This design was run with a modified .lib file in place of the original IHP SG13G2 PDK's. Gate delays, capacitances and power were changed (see the excerpt below), so these are not the results of the original IHP SG13G2. The PDK's .lef, .gds and wire RC files are unchanged.

[config.mk]
export PLATFORM = ihp-sg13g2
export DESIGN_NAME = mem_write_buffer_flat
export DESIGN_NICKNAME = d
export VERILOG_FILES = /design/src/rtl/mem_pkg.sv /design/src/rtl/mem_write_buffer_if.sv /design/src/rtl/wb_store.sv /design/src/rtl/mem_write_buffer.sv /design/src/flat_wrapper.sv
export SDC_FILE = /design/constraint.sdc
export NUM_CORES = 2
export LEC_CHECK = 0
export ABC_CLOCK_PERIOD_IN_PS = 9260
export BUFFER_PORTS_ARGS = -buffer_cell sg13g2_buf_2
export CAP_MARGIN = 20
export CORE_MARGIN = 22
export CORE_UTILIZATION = 40
export CTS_CLUSTER_DIAMETER = 80
export CTS_CLUSTER_SIZE = 5
export DETAILED_ROUTE_END_ITERATION = 6
export LIB_FILES = /design/modified/sg13g2_stdcell_typ_1p20V_25C.lib
export PLACE_DENSITY = 0.68
export SYNTH_ARGS = -nofsm -noshare
export SYNTH_HDL_FRONTEND = slang
export SYNTH_SLANG_ARGS = --single-unit
[constraint.sdc]
create_clock -name clk -period 9.26 [get_ports clk]
set_input_delay 1.389 -clock clk [delete_from_list [all_inputs] [get_ports clk]]
set_output_delay 1.389 -clock clk [all_outputs]
set_load 0.01 [all_outputs]
[src/rtl/mem_pkg.sv]
`default_nettype none
// +----------------------------------------------------------------------------+
// | mem_pkg : shared types for the posted-write buffer (entry, FSM states)      |
// | Rev 1.0                                                                     |
// +----------------------------------------------------------------------------+
package mem_pkg;

    localparam int WB_ADDR_W  = 20;
    localparam int WORD_BYTES = 8;
    localparam int ALIGN_BITS = $clog2(WORD_BYTES);

    typedef struct packed {
        logic                    valid;
        logic [WB_ADDR_W-1:0]    addr;
        logic [8*WORD_BYTES-1:0] data;
        logic [WORD_BYTES-1:0]   mask;
    } wb_entry_t;

    typedef enum logic [1:0] {
        IDLE  = 2'd0,
        DRAIN = 2'd1,
        READ  = 2'd2,
        RESP  = 2'd3
    } wb_state_e;

    function automatic logic [8*WORD_BYTES-1:0] merge_bytes(
        input logic [8*WORD_BYTES-1:0] old_w,
        input logic [8*WORD_BYTES-1:0] new_w,
        input logic [WORD_BYTES-1:0]   mask
    );
        logic [8*WORD_BYTES-1:0] res;
        res = old_w;
        for (int b = 0; b < WORD_BYTES; b++) begin
            if (mask[b]) res[8*b +: 8] = new_w[8*b +: 8];
        end
        return res;
    endfunction

endpackage
`default_nettype wire

[src/rtl/mem_write_buffer_if.sv]
`default_nettype none
// +----------------------------------------------------------------------------+
// | mem_write_buffer_if : CPU-side and memory-side buses of the write buffer    |
// | Rev 1.0                                                                     |
// +----------------------------------------------------------------------------+
interface mem_write_buffer_if #(
    parameter int AW = 20,
    parameter int DB = 8,
    parameter int CW = 3
);
    logic [AW-1:0]   cpu_address;
    logic [8*DB-1:0] cpu_data_in;
    logic [DB-1:0]   cpu_bytemask;
    logic            cpu_write;
    logic            cpu_start_access;
    logic            cpu_access_done;
    logic [8*DB-1:0] cpu_data_out;
    logic [AW-1:0]   mem_address;
    logic [8*DB-1:0] mem_data_in;
    logic [DB-1:0]   mem_bytemask;
    logic            mem_write;
    logic            mem_start_access;
    logic            mem_access_done;
    logic [8*DB-1:0] mem_data_out;
    logic [CW-1:0]   buf_count;
    logic            buf_empty;

    modport slave (
        input  cpu_address, cpu_data_in, cpu_bytemask, cpu_write, cpu_start_access,
        input  mem_access_done, mem_data_out,
        output cpu_access_done, cpu_data_out,
        output mem_address, mem_data_in, mem_bytemask, mem_write, mem_start_access,
        output buf_count, buf_empty
    );

    modport master (
        output cpu_address, cpu_data_in, cpu_bytemask, cpu_write, cpu_start_access,
        output mem_access_done, mem_data_out,
        input  cpu_access_done, cpu_data_out,
        input  mem_address, mem_data_in, mem_bytemask, mem_write, mem_start_access,
        input  buf_count, buf_empty
    );
endinterface
`default_nettype wire

[src/rtl/wb_store.sv]
`default_nettype none
// +----------------------------------------------------------------------------+
// | wb_store : circular entry array with merge lookup and byte-forwarding mux   |
// | Rev 1.0                                                                     |
// +----------------------------------------------------------------------------+
module wb_store
    import mem_pkg::*;
#(
    parameter int DEPTH = 4,
    parameter int AW    = WB_ADDR_W,
    parameter int DB    = WORD_BYTES,
    parameter int CW    = $clog2(DEPTH) + 1
) (
    input  wire              clk,
    input  wire              reset,
    input  wire [AW-1:0]     i_addr,
    input  wire [8*DB-1:0]   i_data,
    input  wire [DB-1:0]     i_mask,
    input  wire              i_lock_head,
    input  wire              i_merge,
    input  wire              i_push,
    input  wire              i_pop,
    output logic             o_merge_hit,
    output logic             o_full,
    output logic             o_empty,
    output logic             o_rd_any,
    output logic [DB-1:0]    o_rd_mask,
    output logic [8*DB-1:0]  o_fwd_data,
    output logic [AW-1:0]    o_head_addr,
    output logic [8*DB-1:0]  o_head_data,
    output logic [DB-1:0]    o_head_mask,
    output logic [CW-1:0]    o_count
);
    localparam int PW = $clog2(DEPTH);

    wb_entry_t     r_ent [DEPTH];
    logic [PW-1:0] r_head;
    logic [PW-1:0] r_tail;
    logic [CW-1:0] r_count;
    logic [PW-1:0] w_merge_idx;
    logic [PW-1:0] w_idx;

    // The entry being drained is excluded so a late merge cannot miss memory.
    always_comb begin
        o_merge_hit = 1'b0;
        w_merge_idx = '0;
        for (int i = 0; i < DEPTH; i++) begin
            if (r_ent[i].valid && (r_ent[i].addr == i_addr) &&
                !(i_lock_head && (PW'(i) == r_head))) begin
                o_merge_hit = 1'b1;
                w_merge_idx = PW'(i);
            end
        end
    end

    // Walk oldest to youngest so younger bytes overwrite older ones.
    always_comb begin
        o_rd_any   = 1'b0;
        o_rd_mask  = '0;
        o_fwd_data = '0;
        w_idx      = '0;
        for (int k = 0; k < DEPTH; k++) begin
            w_idx = r_head + PW'(k);
            if (r_ent[w_idx].valid && (r_ent[w_idx].addr == i_addr)) begin
                o_rd_any   = 1'b1;
                o_rd_mask  = o_rd_mask | r_ent[w_idx].mask;
                o_fwd_data = merge_bytes(o_fwd_data, r_ent[w_idx].data, r_ent[w_idx].mask);
            end
        end
    end

    always_ff @(posedge clk or posedge reset) begin
        if (reset) begin
            for (int i = 0; i < DEPTH; i++) r_ent[i] <= '0;
            r_head  <= '0;
            r_tail  <= '0;
            r_count <= '0;
        end else begin
            if (i_merge) begin
                r_ent[w_merge_idx].data <= merge_bytes(r_ent[w_merge_idx].data, i_data, i_mask);
                r_ent[w_merge_idx].mask <= r_ent[w_merge_idx].mask | i_mask;
            end
            if (i_push) begin
                r_ent[r_tail] <= '{valid: 1'b1, addr: i_addr, data: i_data, mask: i_mask};
                r_tail        <= r_tail + 1'b1;
            end
            if (i_pop) begin
                r_ent[r_head].valid <= 1'b0;
                r_head              <= r_head + 1'b1;
            end
            case ({i_push, i_pop})
                2'b10:   r_count <= r_count + 1'b1;
                2'b01:   r_count <= r_count - 1'b1;
                default: r_count <= r_count;
            endcase
        end
    end

    assign o_full      = (r_count == CW'(DEPTH));
    assign o_empty     = (r_count == '0);
    assign o_head_addr = r_ent[r_head].addr;
    assign o_head_data = r_ent[r_head].data;
    assign o_head_mask = r_ent[r_head].mask;
    assign o_count     = r_count;

endmodule
`default_nettype wire

[src/rtl/mem_write_buffer.sv]
`default_nettype none
// +----------------------------------------------------------------------------+
// | mem_write_buffer : posted-write buffer, CPU handshake and memory-side FSM   |
// | Rev 1.0                                                                     |
// +----------------------------------------------------------------------------+
module mem_write_buffer
    import mem_pkg::*;
#(
    parameter int DMEM_ADDRESS_WIDTH = WB_ADDR_W,
    parameter int DEPTH              = 4,
    parameter int DATA_BYTES         = WORD_BYTES
) (
    input  wire               clk,
    input  wire               reset,
    mem_write_buffer_if.slave bus
);
    localparam int CW = $clog2(DEPTH) + 1;

    wb_state_e                     r_state;
    logic                          r_cpu_done;
    logic [8*DATA_BYTES-1:0]       r_cpu_data;
    logic [DMEM_ADDRESS_WIDTH-1:0] r_mem_addr;
    logic [8*DATA_BYTES-1:0]       r_mem_data;
    logic [DATA_BYTES-1:0]         r_mem_mask;
    logic                          r_mem_write;
    logic                          r_mem_start;

    logic                          w_merge_hit, w_full, w_empty, w_rd_any;
    logic [DATA_BYTES-1:0]         w_rd_mask, w_head_mask;
    logic [8*DATA_BYTES-1:0]       w_fwd_data, w_head_data;
    logic [DMEM_ADDRESS_WIDTH-1:0] w_head_addr;
    logic [CW-1:0]                 w_count;
    logic w_req, w_wr_req, w_rd_req, w_merge, w_push, w_fwd;
    logic w_rd_issue, w_drain_go, w_pop, w_lock_head;

    // Inputs still belong to the finished request while done is high.
    assign w_req       = bus.cpu_start_access && !r_cpu_done &&
                         ((r_state == IDLE) || (r_state == DRAIN));
    assign w_wr_req    = w_req && bus.cpu_write;
    assign w_rd_req    = w_req && !bus.cpu_write;
    assign w_merge     = w_wr_req && w_merge_hit;
    assign w_push      = w_wr_req && !w_merge_hit && !w_full;
    assign w_fwd       = w_rd_req && (&w_rd_mask);
    assign w_rd_issue  = w_rd_req && !w_rd_any && (r_state == IDLE);
    assign w_drain_go  = (r_state == IDLE) && !w_empty && !w_rd_issue;
    assign w_pop       = (r_state == DRAIN) && bus.mem_access_done;
    assign w_lock_head = (r_state == DRAIN) || w_drain_go;

    wb_store #(
        .DEPTH (DEPTH),
        .AW    (DMEM_ADDRESS_WIDTH),
        .DB    (DATA_BYTES),
        .CW    (CW)
    ) u_store (
        .clk         (clk),
        .reset       (reset),
        .i_addr      (bus.cpu_address),
        .i_data      (bus.cpu_data_in),
        .i_mask      (bus.cpu_bytemask),
        .i_lock_head (w_lock_head),
        .i_merge     (w_merge),
        .i_push      (w_push),
        .i_pop       (w_pop),
        .o_merge_hit (w_merge_hit),
        .o_full      (w_full),
        .o_empty     (w_empty),
        .o_rd_any    (w_rd_any),
        .o_rd_mask   (w_rd_mask),
        .o_fwd_data  (w_fwd_data),
        .o_head_addr (w_head_addr),
        .o_head_data (w_head_data),
        .o_head_mask (w_head_mask),
        .o_count     (w_count)
    );

    always_ff @(posedge clk or posedge reset) begin
        if (reset) begin
            r_state     <= IDLE;
            r_cpu_done  <= 1'b0;
            r_cpu_data  <= '0;
            r_mem_addr  <= '0;
            r_mem_data  <= '0;
            r_mem_mask  <= '0;
            r_mem_write <= 1'b0;
            r_mem_start <= 1'b0;
        end else begin
            r_cpu_done <= w_merge || w_push || w_fwd;
            if (w_fwd) r_cpu_data <= w_fwd_data;
            case (r_state)
                IDLE: begin
                    if (w_rd_issue) begin
                        r_state     <= READ;
                        r_mem_addr  <= bus.cpu_address;
                        r_mem_data  <= '0;
                        r_mem_mask  <= '1;
                        r_mem_write <= 1'b0;
                        r_mem_start <= 1'b1;
                    end else if (w_drain_go) begin
                        r_state     <= DRAIN;
                        r_mem_addr  <= w_head_addr;
                        r_mem_data  <= w_head_data;
                        r_mem_mask  <= w_head_mask;
                        r_mem_write <= 1'b1;
                        r_mem_start <= 1'b1;
                    end
                end
                DRAIN: begin
                    if (bus.mem_access_done) begin
                        r_state     <= IDLE;
                        r_mem_start <= 1'b0;
                    end
                end
                READ: begin
                    if (bus.mem_access_done) begin
                        r_state     <= RESP;
                        r_mem_start <= 1'b0;
                        r_cpu_done  <= 1'b1;
                        r_cpu_data  <= bus.mem_data_out;
                    end
                end
                RESP:    r_state <= IDLE;
                default: r_state <= IDLE;
            endcase
        end
    end

    assign bus.cpu_access_done  = r_cpu_done;
    assign bus.cpu_data_out     = r_cpu_data;
    assign bus.mem_address      = r_mem_addr;
    assign bus.mem_data_in      = r_mem_data;
    assign bus.mem_bytemask     = r_mem_mask;
    assign bus.mem_write        = r_mem_write;
    assign bus.mem_start_access = r_mem_start;
    assign bus.buf_count        = w_count;
    assign bus.buf_empty        = w_empty && (r_state != DRAIN);

    a_cpu_aligned: assert property (@(posedge clk) disable iff (reset)
        bus.cpu_start_access |-> (bus.cpu_address[ALIGN_BITS-1:0] == '0));

endmodule
`default_nettype wire
[src/flat_wrapper.sv]
// flat-port wrapper written by rule: the top's interface ports become plain ports
module mem_write_buffer_flat import mem_pkg::*;
#(
    parameter int DMEM_ADDRESS_WIDTH = WB_ADDR_W,
    parameter int DEPTH              = 4,
    parameter int DATA_BYTES         = WORD_BYTES
)
  (clk, reset, bus_cpu_address, bus_cpu_data_in, bus_cpu_bytemask, bus_cpu_write, bus_cpu_start_access, bus_mem_access_done, bus_mem_data_out, bus_cpu_access_done, bus_cpu_data_out, bus_mem_address, bus_mem_data_in, bus_mem_bytemask, bus_mem_write, bus_mem_start_access, bus_buf_count, bus_buf_empty);
  mem_write_buffer_if bus_i ();
  input  wire clk;
  input  wire reset;
  input wire logic [$bits(bus_i.cpu_address)-1:0] bus_cpu_address;
  input wire logic [$bits(bus_i.cpu_data_in)-1:0] bus_cpu_data_in;
  input wire logic [$bits(bus_i.cpu_bytemask)-1:0] bus_cpu_bytemask;
  input wire logic [$bits(bus_i.cpu_write)-1:0] bus_cpu_write;
  input wire logic [$bits(bus_i.cpu_start_access)-1:0] bus_cpu_start_access;
  input wire logic [$bits(bus_i.mem_access_done)-1:0] bus_mem_access_done;
  input wire logic [$bits(bus_i.mem_data_out)-1:0] bus_mem_data_out;
  output wire logic [$bits(bus_i.cpu_access_done)-1:0] bus_cpu_access_done;
  output wire logic [$bits(bus_i.cpu_data_out)-1:0] bus_cpu_data_out;
  output wire logic [$bits(bus_i.mem_address)-1:0] bus_mem_address;
  output wire logic [$bits(bus_i.mem_data_in)-1:0] bus_mem_data_in;
  output wire logic [$bits(bus_i.mem_bytemask)-1:0] bus_mem_bytemask;
  output wire logic [$bits(bus_i.mem_write)-1:0] bus_mem_write;
  output wire logic [$bits(bus_i.mem_start_access)-1:0] bus_mem_start_access;
  output wire logic [$bits(bus_i.buf_count)-1:0] bus_buf_count;
  output wire logic [$bits(bus_i.buf_empty)-1:0] bus_buf_empty;
  assign bus_i.cpu_address = bus_cpu_address;
  assign bus_i.cpu_data_in = bus_cpu_data_in;
  assign bus_i.cpu_bytemask = bus_cpu_bytemask;
  assign bus_i.cpu_write = bus_cpu_write;
  assign bus_i.cpu_start_access = bus_cpu_start_access;
  assign bus_i.mem_access_done = bus_mem_access_done;
  assign bus_i.mem_data_out = bus_mem_data_out;
  assign bus_cpu_access_done = bus_i.cpu_access_done;
  assign bus_cpu_data_out = bus_i.cpu_data_out;
  assign bus_mem_address = bus_i.mem_address;
  assign bus_mem_data_in = bus_i.mem_data_in;
  assign bus_mem_bytemask = bus_i.mem_bytemask;
  assign bus_mem_write = bus_i.mem_write;
  assign bus_mem_start_access = bus_i.mem_start_access;
  assign bus_buf_count = bus_i.buf_count;
  assign bus_buf_empty = bus_i.buf_empty;
  mem_write_buffer #(.DMEM_ADDRESS_WIDTH(DMEM_ADDRESS_WIDTH), .DEPTH(DEPTH), .DATA_BYTES(DATA_BYTES)) u_core (.clk(clk), .reset(reset), .bus(bus_i));
endmodule
[ihp-sg13g2_excerpts/config.mk]
# Some lines of ihp-sg13g2/config.mk
# The design's config.mk overrides what is set with ?=.
export DONT_USE_CELLS += \
sg13g2_lgcp_1 \
sg13g2_sighold \
sg13g2_slgcp_1 \
sg13g2_dfrbp_2
export IO_PLACER_V ?= Metal2
export IO_PLACER_H ?= Metal3
export CORE_MARGIN ?= 17.5
export PLACE_DENSITY ?= 0.65
export MIN_ROUTING_LAYER    ?= Metal2
export MAX_ROUTING_LAYER    ?= Metal5
[ihp-sg13g2_excerpts/tech.lef]
# Some lines of ihp-sg13g2/lef/sg13g2_tech.lef
LAYER Metal1
  TYPE ROUTING ;
  DIRECTION HORIZONTAL ;
  PITCH 0.42 ;
  WIDTH 0.16 ;
END Metal1
LAYER Metal2
  TYPE ROUTING ;
  DIRECTION VERTICAL ;
  PITCH 0.48 ;
  WIDTH 0.20 ;
END Metal2
LAYER Metal3
  TYPE ROUTING ;
  DIRECTION HORIZONTAL ;
  PITCH 0.42 ;
  WIDTH 0.20 ;
END Metal3
LAYER Metal4
  TYPE ROUTING ;
  DIRECTION VERTICAL ;
  PITCH 0.48 ;
  WIDTH 0.20 ;
END Metal4
LAYER Metal5
  TYPE ROUTING ;
  DIRECTION HORIZONTAL ;
  PITCH 0.42 ;
  WIDTH 0.20 ;
END Metal5
# Some lines of ihp-sg13g2/lef/sg13g2_stdcell.lef
SITE CoreSite
  CLASS CORE ;
  SIZE 0.48 BY 3.78 ;
END CoreSite
[ihp-sg13g2_excerpts/setRC.tcl]
# Some lines of ihp-sg13g2/setRC.tcl
# Resistance in kohm and capacitance in pF, per um of wire. Final timing uses extracted values instead.
set_layer_rc -layer Metal2 -resistance 2.53519E-03 -capacitance 1.69121E-04
set_layer_rc -layer Metal3 -resistance 1.54329E-03 -capacitance 1.82832E-04
set_layer_rc -layer Metal4 -resistance 6.31424E-04 -capacitance 1.66454E-04
set_layer_rc -layer Metal5 -resistance 6.84051E-04 -capacitance 8.57431E-05
set_wire_rc -signal -resistance 2.07259E-03 -capacitance 1.73072E-04
set_wire_rc -clock -resistance 2.48603E-03 -capacitance 1.44812E-04
[ihp-sg13g2_excerpts/modified/cells.lib]
/* Modified .lib (not the original IHP SG13G2 values) */
/* An excerpt, not the whole library; the values are the modified ones that the flow read. It holds,
   for a selection of cell families, the type with the most instances after synthesis. It also
   covers part of the worst setup path after layout. Some of that path's arcs have their delay
   table, with only the index points near the path's slews and loads. Where several tables fit an
   arc's edges, the slowest sets its delay; tables that set no delay on this path are left out.
   Further tables are examples, with their first few index points only. Other cells, attributes and
   tables are omitted. */
/* /design/modified/sg13g2_stdcell_typ_1p20V_25C.lib (modified) */
library (sg13g2_stdcell_typ_1p20V_25C) {
  delay_model : table_lookup;
  capacitive_load_unit (1,pf);
  leakage_power_unit : "1pW";
  time_unit : "1ns";
  voltage_unit : "1V";
  nom_voltage : 1.2;
  power_lut_template (POWER_7x7ds1) {
    variable_1 : input_transition_time;
    variable_2 : total_output_net_capacitance;
  }
  lu_table_template (TIMING_DELAY_7x7ds1) {
    variable_1 : input_net_transition;
    variable_2 : total_output_net_capacitance;
  }
  power_lut_template (passive_POWER_7x1ds1) {
    variable_1 : input_transition_time;
  }
  cell (sg13g2_a21oi_1) {
    area : 9.072;
    cell_leakage_power : 53.8042;
    pin (Y) {
      direction : "output";
      function : "!((A1*A2)+B1)";
    }
    pin (A1) {
      direction : "input";
      capacitance : 0.00352629;
    }
    pin (A2) {
      direction : "input";
      capacitance : 0.0035679;
    }
    pin (B1) {
      direction : "input";
      capacitance : 0.0033676;
    }
  }
  cell (sg13g2_a221oi_1) {
    area : 14.5152;
    pin (Y) {
      direction : "output";
      function : "!((A1*A2)+(B1*B2)+C1)";
      timing () {
        related_pin : "A2";
        timing_sense : negative_unate;
        timing_type : combinational;
        when : "(A1 * !B1 * !B2 * !C1)";
        cell_fall (TIMING_DELAY_7x7ds1) {
          index_1 ("0.0186, 0.0966, 0.174");
          index_2 ("0.001, 0.0234, 0.039");
          values ( \
            "0.0336736, 0.0947421, 0.134715", \
            "0.05392, 0.117523, 0.157648", \
            "0.0683651, 0.137906, 0.179207" \
          );
        }
      }
    }
    pin (A1) {
      direction : "input";
      capacitance : 0.00347086;
    }
    pin (A2) {
      direction : "input";
      capacitance : 0.00351289;
    }
    pin (B1) {
      direction : "input";
      capacitance : 0.0034217;
    }
    pin (B2) {
      direction : "input";
      capacitance : 0.00353409;
    }
    pin (C1) {
      direction : "input";
      capacitance : 0.0033414;
    }
  }
  cell (sg13g2_and2_1) {
    area : 9.072;
    cell_leakage_power : 99.0792;
    pin (X) {
      direction : "output";
      function : "(A*B)";
    }
    pin (A) {
      direction : "input";
      capacitance : 0.00203405;
    }
    pin (B) {
      direction : "input";
      capacitance : 0.0020289;
    }
  }
  cell (sg13g2_and4_1) {
    area : 14.5152;
    pin (X) {
      direction : "output";
      function : "(A*B*C*D)";
      timing () {
        related_pin : "B";
        timing_sense : positive_unate;
        timing_type : combinational;
        cell_fall (TIMING_DELAY_7x7ds1) {
          index_1 ("0.0966, 0.174");
          index_2 ("0.001, 0.0234, 0.039");
          values ( \
            "0.117184, 0.181752, 0.22041", \
            "0.144597, 0.211039, 0.24977" \
          );
        }
      }
    }
    pin (A) {
      direction : "input";
      capacitance : 0.00189582;
    }
    pin (B) {
      direction : "input";
      capacitance : 0.00199663;
    }
    pin (C) {
      direction : "input";
      capacitance : 0.00199295;
    }
    pin (D) {
      direction : "input";
      capacitance : 0.00199932;
    }
  }
  cell (sg13g2_buf_1) {
    area : 7.2576;
    cell_leakage_power : 47.4363;
    pin (X) {
      direction : "output";
      function : "A";
    }
    pin (A) {
      direction : "input";
      capacitance : 0.00215022;
    }
  }
  cell (sg13g2_buf_2) {
    area : 9.072;
    pin (X) {
      direction : "output";
      function : "A";
      timing () {
        related_pin : "A";
        timing_sense : positive_unate;
        timing_type : combinational;
        cell_rise (TIMING_DELAY_7x7ds1) {
          index_1 ("0.0186, 0.0966, 0.174");
          index_2 ("0.0468, 0.078");
          values ( \
            "0.0845553, 0.113878", \
            "0.110364, 0.139655", \
            "0.127587, 0.156923" \
          );
        }
      }
    }
    pin (A) {
      direction : "input";
      capacitance : 0.0024883;
    }
  }
  cell (sg13g2_dfrbpq_1) {
    area : 48.9888;
    cell_leakage_power : 311.415;
    pin (Q) {
      direction : "output";
      function : "IQ";
      timing () {
        related_pin : "CLK";
        timing_sense : non_unate;
        timing_type : rising_edge;
        cell_rise (TIMING_DELAY_7x7ds1) {
          index_1 ("0.0186, 0.0966");
          index_2 ("0.001, 0.0234, 0.039");
          values ( \
            "0.137555, 0.194969, 0.233087", \
            "0.170617, 0.228538, 0.266758" \
          );
        }
      }
    }
    pin (CLK) {
      direction : "input";
      capacitance : 0.00268659;
      internal_power () {
        rise_power (passive_POWER_7x1ds1) {
          index_1 ("0.0186, 0.0966, 0.174");
          values ( \
            "0.0100526, 0.00970106, 0.00972508" \
          );
        }
      }
    }
    pin (D) {
      direction : "input";
      capacitance : 0.00137703;
    }
    pin (RESET_B) {
      direction : "input";
      capacitance : 0.00493406;
    }
    ff (IQ,IQN) {
      clear : "RESET_B'";
      clocked_on : "CLK";
      next_state : "D";
    }
  }
  cell (sg13g2_inv_1) {
    area : 5.4432;
    cell_leakage_power : 30.8716;
    pin (Y) {
      direction : "output";
      function : "!(A)";
      timing () {
        related_pin : "A";
        timing_sense : negative_unate;
        timing_type : combinational;
        cell_rise (TIMING_DELAY_7x7ds1) {
          index_1 ("0.0186, 0.0966");
          index_2 ("0.001, 0.0234");
          values ( \
            "0.0201534, 0.083199", \
            "0.0390367, 0.124831" \
          );
        }
      }
    }
    pin (A) {
      direction : "input";
      capacitance : 0.00335492;
    }
  }
  cell (sg13g2_mux2_1) {
    area : 18.144;
    cell_leakage_power : 192.144;
    pin (X) {
      direction : "output";
      function : "(!S*A0)+(S*A1)";
      timing () {
        related_pin : "A0";
        timing_sense : positive_unate;
        timing_type : combinational;
        cell_rise (TIMING_DELAY_7x7ds1) {
          index_1 ("0.0186, 0.0966, 0.174");
          index_2 ("0.001, 0.0234");
          values ( \
            "0.0474351, 0.0898365", \
            "0.068758, 0.111359", \
            "0.083268, 0.126405" \
          );
        }
      }
      internal_power () {
        related_pin : "S";
        rise_power (POWER_7x7ds1) {
          index_1 ("0.0186, 0.0966, 0.174");
          index_2 ("0.001, 0.0234, 0.039");
          values ( \
            "0.0116183, 0.0121054, 0.0121406", \
            "0.0115014, 0.0119638, 0.0120386", \
            "0.0114614, 0.0118333, 0.0119121" \
          );
        }
      }
    }
    pin (A0) {
      direction : "input";
      capacitance : 0.00244688;
    }
    pin (A1) {
      direction : "input";
      capacitance : 0.00253846;
    }
    pin (S) {
      direction : "input";
      capacitance : 0.00444427;
    }
  }
  cell (sg13g2_nand2_1) {
    area : 7.2576;
    cell_leakage_power : 38.1854;
    pin (Y) {
      direction : "output";
      function : "!(A*B)";
    }
    pin (A) {
      direction : "input";
      capacitance : 0.00239532;
    }
    pin (B) {
      direction : "input";
      capacitance : 0.00247184;
    }
  }
  cell (sg13g2_nand4_1) {
    area : 10.8864;
    pin (Y) {
      direction : "output";
      function : "!(A*B*C*D)";
      timing () {
        related_pin : "B";
        timing_sense : negative_unate;
        timing_type : combinational;
        cell_fall (TIMING_DELAY_7x7ds1) {
          index_1 ("0.0966, 0.174, 0.3294");
          index_2 ("0.039, 0.0648, 0.108");
          values ( \
            "0.35566, 0.534414, 0.83235", \
            "0.383181, 0.561795, 0.860226", \
            "0.436335, 0.617015, 0.915904" \
          );
        }
      }
    }
    pin (A) {
      direction : "input";
      capacitance : 0.00238295;
    }
    pin (B) {
      direction : "input";
      capacitance : 0.00249858;
    }
    pin (C) {
      direction : "input";
      capacitance : 0.00251413;
    }
    pin (D) {
      direction : "input";
      capacitance : 0.00248945;
    }
  }
  cell (sg13g2_nor2_1) {
    area : 7.2576;
    cell_leakage_power : 38.974;
    pin (Y) {
      direction : "output";
      function : "!(A+B)";
      timing () {
        related_pin : "A";
        timing_sense : negative_unate;
        timing_type : combinational;
        cell_rise (TIMING_DELAY_7x7ds1) {
          index_1 ("0.0186, 0.0966, 0.174, 0.3294, 0.6408");
          index_2 ("0.0234, 0.039, 0.0648");
          values ( \
            "0.193667, 0.29422, 0.460184", \
            "0.228525, 0.329416, 0.496052", \
            "0.25894, 0.361117, 0.527863", \
            "0.31244, 0.421804, 0.592336", \
            "0.397301, 0.524823, 0.71228" \
          );
        }
        cell_fall (TIMING_DELAY_7x7ds1) {
          index_1 ("0.174, 0.3294, 0.6408");
          index_2 ("0.001, 0.0234");
          values ( \
            "0.0744944, 0.177682", \
            "0.0970937, 0.237496", \
            "0.127597, 0.325453" \
          );
        }
      }
    }
    pin (A) {
      direction : "input";
      capacitance : 0.0026758;
    }
    pin (B) {
      direction : "input";
      capacitance : 0.00256877;
    }
  }
  cell (sg13g2_o21ai_1) {
    area : 9.072;
    cell_leakage_power : 60.7872;
    pin (Y) {
      direction : "output";
      function : "!((A1+A2)*B1)";
      timing () {
        related_pin : "A1";
        timing_sense : negative_unate;
        timing_type : combinational;
        cell_rise (TIMING_DELAY_7x7ds1) {
          index_1 ("0.0186, 0.0966");
          index_2 ("0.001, 0.0234, 0.039");
          values ( \
            "0.070852, 0.237045, 0.350843", \
            "0.101069, 0.271394, 0.385492" \
          );
        }
      }
      internal_power () {
        related_pin : "B1";
        rise_power (POWER_7x7ds1) {
          index_1 ("0.0186, 0.0966");
          index_2 ("0.001, 0.0234, 0.039");
          values ( \
            "0.00195054, 0.00254204, 0.00253326", \
            "0.0017739, 0.00227019, 0.00231508" \
          );
        }
      }
    }
    pin (A1) {
      direction : "input";
      capacitance : 0.00377614;
    }
    pin (A2) {
      direction : "input";
      capacitance : 0.00374147;
    }
    pin (B1) {
      direction : "input";
      capacitance : 0.00359479;
    }
  }
  cell (sg13g2_or3_1) {
    area : 12.7008;
    cell_leakage_power : 46.3307;
    pin (X) {
      direction : "output";
      function : "(A+B+C)";
      timing () {
        related_pin : "A";
        timing_sense : positive_unate;
        timing_type : combinational;
        cell_rise (TIMING_DELAY_7x7ds1) {
          index_1 ("0.0186, 0.0966");
          index_2 ("0.001, 0.0234, 0.039");
          values ( \
            "0.0438984, 0.089894, 0.119617", \
            "0.0717006, 0.117964, 0.14766" \
          );
        }
      }
    }
    pin (A) {
      direction : "input";
      capacitance : 0.00228292;
    }
    pin (B) {
      direction : "input";
      capacitance : 0.00222431;
    }
    pin (C) {
      direction : "input";
      capacitance : 0.00211471;
    }
  }
  cell (sg13g2_xnor2_1) {
    area : 14.5152;
    cell_leakage_power : 111.017;
    pin (Y) {
      direction : "output";
      function : "!(A^B)";
      timing () {
        related_pin : "A";
        timing_sense : non_unate;
        timing_type : combinational;
        cell_rise (TIMING_DELAY_7x7ds1) {
          index_1 ("0.0186, 0.0966");
          index_2 ("0.001, 0.0234");
          values ( \
            "0.0636434, 0.218106", \
            "0.0958672, 0.255742" \
          );
        }
      }
    }
    pin (A) {
      direction : "input";
      capacitance : 0.00590288;
    }
    pin (B) {
      direction : "input";
      capacitance : 0.00534273;
    }
  }
}
# results with the modified .lib
# The excerpt's cells in the synthesized netlist
synth_cell_usage:
  columns: ["cell", "count", "total_area_um2"]
  rows:
  - ["mux2_1", 761, 13807.6]
  - ["dfrbpq_1", 540, 26454.0]
  - ["nand2_1", 529, 3839.3]
  - ["o21ai_1", 438, 3973.5]
  - ["nor2_1", 434, 3149.8]
  - ["buf_1", 418, 3033.7]
  - ["a21oi_1", 317, 2875.8]
  - ["inv_1", 232, 1262.8]
  - ["a221oi_1", 228, 3309.5]
  - ["buf_2", 186, 1687.4]
  - ["xnor2_1", 121, 1756.3]
  - ["or3_1", 70, 889.1]
  - ["nand4_1", 68, 740.3]
  - ["and2_1", 53, 480.8]
  - ["and4_1", 10, 145.2]
  - ["other types (26)", 809, 11129.9]
  - ["total", 5214, 78534.9]

# Worst setup path after layout, arc by arc
# With extracted wires. A load is pins plus wire; the timer also models wire resistance, so a delay can differ from the table's value at that load.
layout_path_start:
  path_type: "input -> register"
  port_arrival_ns: 1.3890
layout_arcs:
  columns: ["cell", "arc", "edges", "input_wire_delay_ns", "in_slew_ns", "fanout", "output_load_pF", "cell_delay_ns"]
  rows:
  - ["buf_2", "A->X", "rise->rise", 0.0001, 0.0001, 8, 0.0602, 0.0899]
  - ["xnor2_1", "A->Y", "rise->rise", 0.0019, 0.0864, 2, 0.0125, 0.1730]
  - ["and2_1", "B->X", "rise->rise", 0.0002, 0.1588, 1, 0.0038, 0.1402]
  - ["nand3b_1", "B->Y", "rise->fall", 0.0000, 0.0383, 1, 0.0033, 0.0676]
  - ["nor4_1", "A->Y", "fall->rise", 0.0000, 0.0568, 1, 0.0067, 0.2195]
  - ["nand4_1", "B->Y", "rise->fall", 0.0001, 0.1915, 6, 0.0547, 0.4960]
  - ["nor2_1", "A->Y", "fall->rise", 0.0031, 0.5381, 8, 0.0461, 0.5402]
  - ["nor2_1", "A->Y", "rise->fall", 0.0003, 0.4838, 3, 0.0110, 0.1872]
  - ["and4_1", "B->X", "fall->fall", 0.0001, 0.1347, 2, 0.0078, 0.1506]
  - ["nor2_1", "A->Y", "fall->rise", 0.0000, 0.0417, 6, 0.0574, 0.4217]
  - ["buf_1", "A->X", "rise->rise", 0.0011, 0.5348, 5, 0.0470, 0.1993]
  - ["buf_1", "A->X", "rise->rise", 0.0016, 0.1326, 6, 0.0344, 0.1271]
  - ["buf_1", "A->X", "rise->rise", 0.0004, 0.0980, 8, 0.0610, 0.1698]
  - ["buf_1", "A->X", "rise->rise", 0.0005, 0.1690, 6, 0.0418, 0.1474]
  - ["buf_1", "A->X", "rise->rise", 0.0010, 0.1178, 8, 0.0484, 0.1499]
  - ["a221oi_1", "A2->Y", "rise->fall", 0.0016, 0.1355, 1, 0.0055, 0.0746]
layout_path_end:
  t_arrival_ns: 4.7550
  required_time_ns: 9.3720
  slack_ns: 4.6171

# results with the modified .lib
==> impl_metrics.yaml <==
placement:
  dpl.hpwl_mm: 171.0
  dpl.cell_count: 5403
  routabilityCongestion: 0.5595
  port_buf_inserts: 323
sta:
  final.setup_skew_ns: 0.01277
  tightestPinTransition_ns: 0.8789
  finalCritPeriodShare_pct: 50.14
  final.min_clock_period_ns: 4.643
  setup_tns_ns: 0
  timing_hold_violations_final: 0
  finalMaxSlewViolations: 0
  worst_slew_margin_rel_pct: 64.95
  drv_fanout: 1
  maxClockFrequency_mhz: 215.4
  rsz0062_at_grt: "no"
  setup-violations-final: 0
clock_tree:
  clkSinkCount: 540
  cts.repair.resized: 0
  clk_latency_ns: 0.23
  clock-root-buffer: "buf_16"
  tritoncts: "done"
  post-cts-setup-buffer-count: 0
  cts_hold_buf: 0
  buffers_from_clock_root_to_sink_at_most: 3
  cts_made_buffers: 129
  cts_max_level: 4
  clkTransAtPathRegs_ns: 0.01
power:
  peakVddDrop_uv: 6459
  leakagePower_uw: 3.298
  total_power_uw: 14130
  power-per-cell-area_mw_per_mm2: 168.1
drt:
  wire_length_per_cell_um: 38.44
  via_per_inst: 7.345
  detailedRoute.firstPassIterationCount: 7
  drtAntennaViolNets: 0
  iter_0_drt_violations: 3323
  drc: 0
  drt-total-wl_mm: 213.1
  routed-via-count: 40710
die:
  design.die.area_mm2: 0.2373
  die_height_um: 487.1
  well_tap_count: 0
  initial_core_utilization_pct: 40.13
  design.portCount: 324
  chipWidth_um: 487.1
  core.rowCount: 117
  floorplan.core_area_mm2: 0.1957
yosys:
  postSynth.topFlopCell: "dfrbpq_1"
  yosys_register_bits: 540
  synth.most_common_cell: "mux2_1"
  yosys_warnings: 1
  synth.top_cells.by_area: "dfrbpq_1 34%, mux2_1 18%, o21ai_1 5.1%"
  synth_seq_area_share_pct: 33.68
  synth_cell_types: 41
  synthesis.nets: 5375
  yosys.area.top_type_share_pct: 33.68
  avgSynthCellArea_um2: 15.06
  synth.cell_area_mm2: 0.07854
  synthTopCellsByCount: "761 x mux2_1, 540 x dfrbpq_1, 529 x nand2_1"
  synth_cells: 5214
  yosysTopAreaCell: "dfrbpq_1"
global_route:
  grt.total_usage_pct: 11.25
  grt_overflow_total: 0
  first_global_vias: 40070
  number_of_antenna_violations_at_the_first_check_in_global_routing: 0
  grt_first_pass_wirelength_mm: 311.1
  grt_start_max_net_pins: 17
layout:
  final_net_count: 5695
  utilization_pct: 42.94
  antenna_cells: 0
  final_cells: 5542
  area.growth.synth_to_final_pct: 7.004
  ratio_of_cells_with_drive_above_1_in_the_final_layout_pct: 9.996
setup_path:
  crit_top_cell: "buf_1"
  worst-endpoint-required_ns: 9.37
  cp.buffers_inverters: 6
  critPathMaxFanout: 8
  critical_path.top_delay_family: "simple AND/OR/NAND/NOR gates"
  timing.rr.start: "u_core.u_store.r_head[0]"
  critical_path.startpoint: "bus_cpu_address[6]"
  critPathKind: "in -> reg"
  timing.critical_path.cells: "buf_2 -> xnor2_1 -> and2_1 -> nand3b_1 -> nor4_1 -> nand4_1 -> nor2_1 -> nor2_1 -> and4_1 -> nor2_1 -> buf_1 -> buf_1 -> buf_1 -> buf_1 -> buf_1 -> a221oi_1"
  crit_path_top_delay_cell: "nor2_1"
  critical-path-max-stage-delay_ns: 0.54
  worstPathArrival_ns: 4.75
  worst_setup_path_start_kind: "input port"
  endpoint_class_of_the_critical_path: "flip-flop"
run_status:
  outcome: "complete, but fails checks"
  failed_checks: "max-fanout violations"
worst_hold_path:
  min_from: "u_core.bus.mem_data_in[19]"
  path_class_of_the_lowest_slack_min_delay_path: "reg -> reg"
job:
  max_cap_violations: 0
## sequential cells by signal, summed over array words and instances (netlist names), 2 cells and up
signal                   cells
u_core.bus.cpu_data_out     64
u_core.bus.mem_address      20
u_core.bus.mem_bytemask      8
u_core.bus.mem_data_in      64
u_core.r_state               2
u_core.u_store.o_count       3
u_core.u_store.r_ent       372
u_core.u_store.r_head        2
u_core.u_store.r_tail        2
## stage by stage
stage / hold slack, ns / instance area [µm²] / worst slack [ns]
after global placement: 0.2335 / 78040 / 4.605
after global routing: 0.2498 / 84040 / 4.575
after CTS: 0.2406 / 84040 / 4.797
after floorplan: 0.2472 / 78540 / 3.438
final: 0.2384 / 84040 / 4.617
after detailed placement: 0.2365 / 78040 / 4.500
## cells in the final DEF (no fill, tap or decap), types with 27 or more instances in the layout
cell,n
nor3_1,74
o21ai_1,438
dfrbpq_1,540
nand2_1,529
nor4_1,70
buf_2,327
xnor2_1,121
or3_1,70
a22oi_1,133
and2_1,53
mux2_1,761
nand2_2,44
a21oi_1,317
nor2b_1,27
nand3_1,103
nor2_1,434
buf_16,129
buf_1,631
or2_1,36
a221oi_1,228
mux4_1,32
inv_1,231
nand4_1,68
## cell families (layout without fill, tap and decap cells)
logic type	after synthesis	in the layout	synth area share, %
buf+inv	1007	1335	11.91
simple gates	1595	1595	17.53
mux	793	793	19.13
compound gates	1134	1134	15.07
xor+xnor	145	145	2.680
flops	540	540	33.68
## tightest hold or removal path, cell delays in order, from the launching register on
cell and delay [ns]:
dfrbpq_1 0.15, nand2_1 0.03, a21oi_1 0.03
## metal layers
layer | up-vias | track usage [%] | routed length, µm
Metal1 | 19240 | - | -
Metal2 | 19290 | 26.44 | 99540
Metal3 | 2141 | 18.08 | 94920
Metal4 | 39 | 1.372 | 18370
Metal5 | - | 0.01851 | 231
## worst paths after layout
kind	to	slack [ns]	cells past startpoint
max in group asynchronous	u_core.bus.cpu_data_out[28]	6.52	10
worst max-delay path	u_core.u_store.r_ent[328]	4.62	16
worst max register to register	u_core.bus.cpu_data_out[50]	5.49	19
worst min-delay path	u_core.bus.mem_data_in[19]	0.24	2
min in group asynchronous	u_core.bus.mem_bytemask[7]	1.40	2
worst min register to register	u_core.bus.mem_data_in[19]	0.24	2
## where the power goes
group          internal (µW)  switching, µW
logic                   3080           3130
registers               4270            653
clock network           2120            864
## cell type report
cell class	count	area, µm²
fill	11840	111700
multi-input combinational	3667	42740
sequential	540	26450
timing repair buffer	954	7510
clock buffer	137	5982
inverter	242	1344
clock inverter	2	14.52
Power figures use the tool's default switching activity.
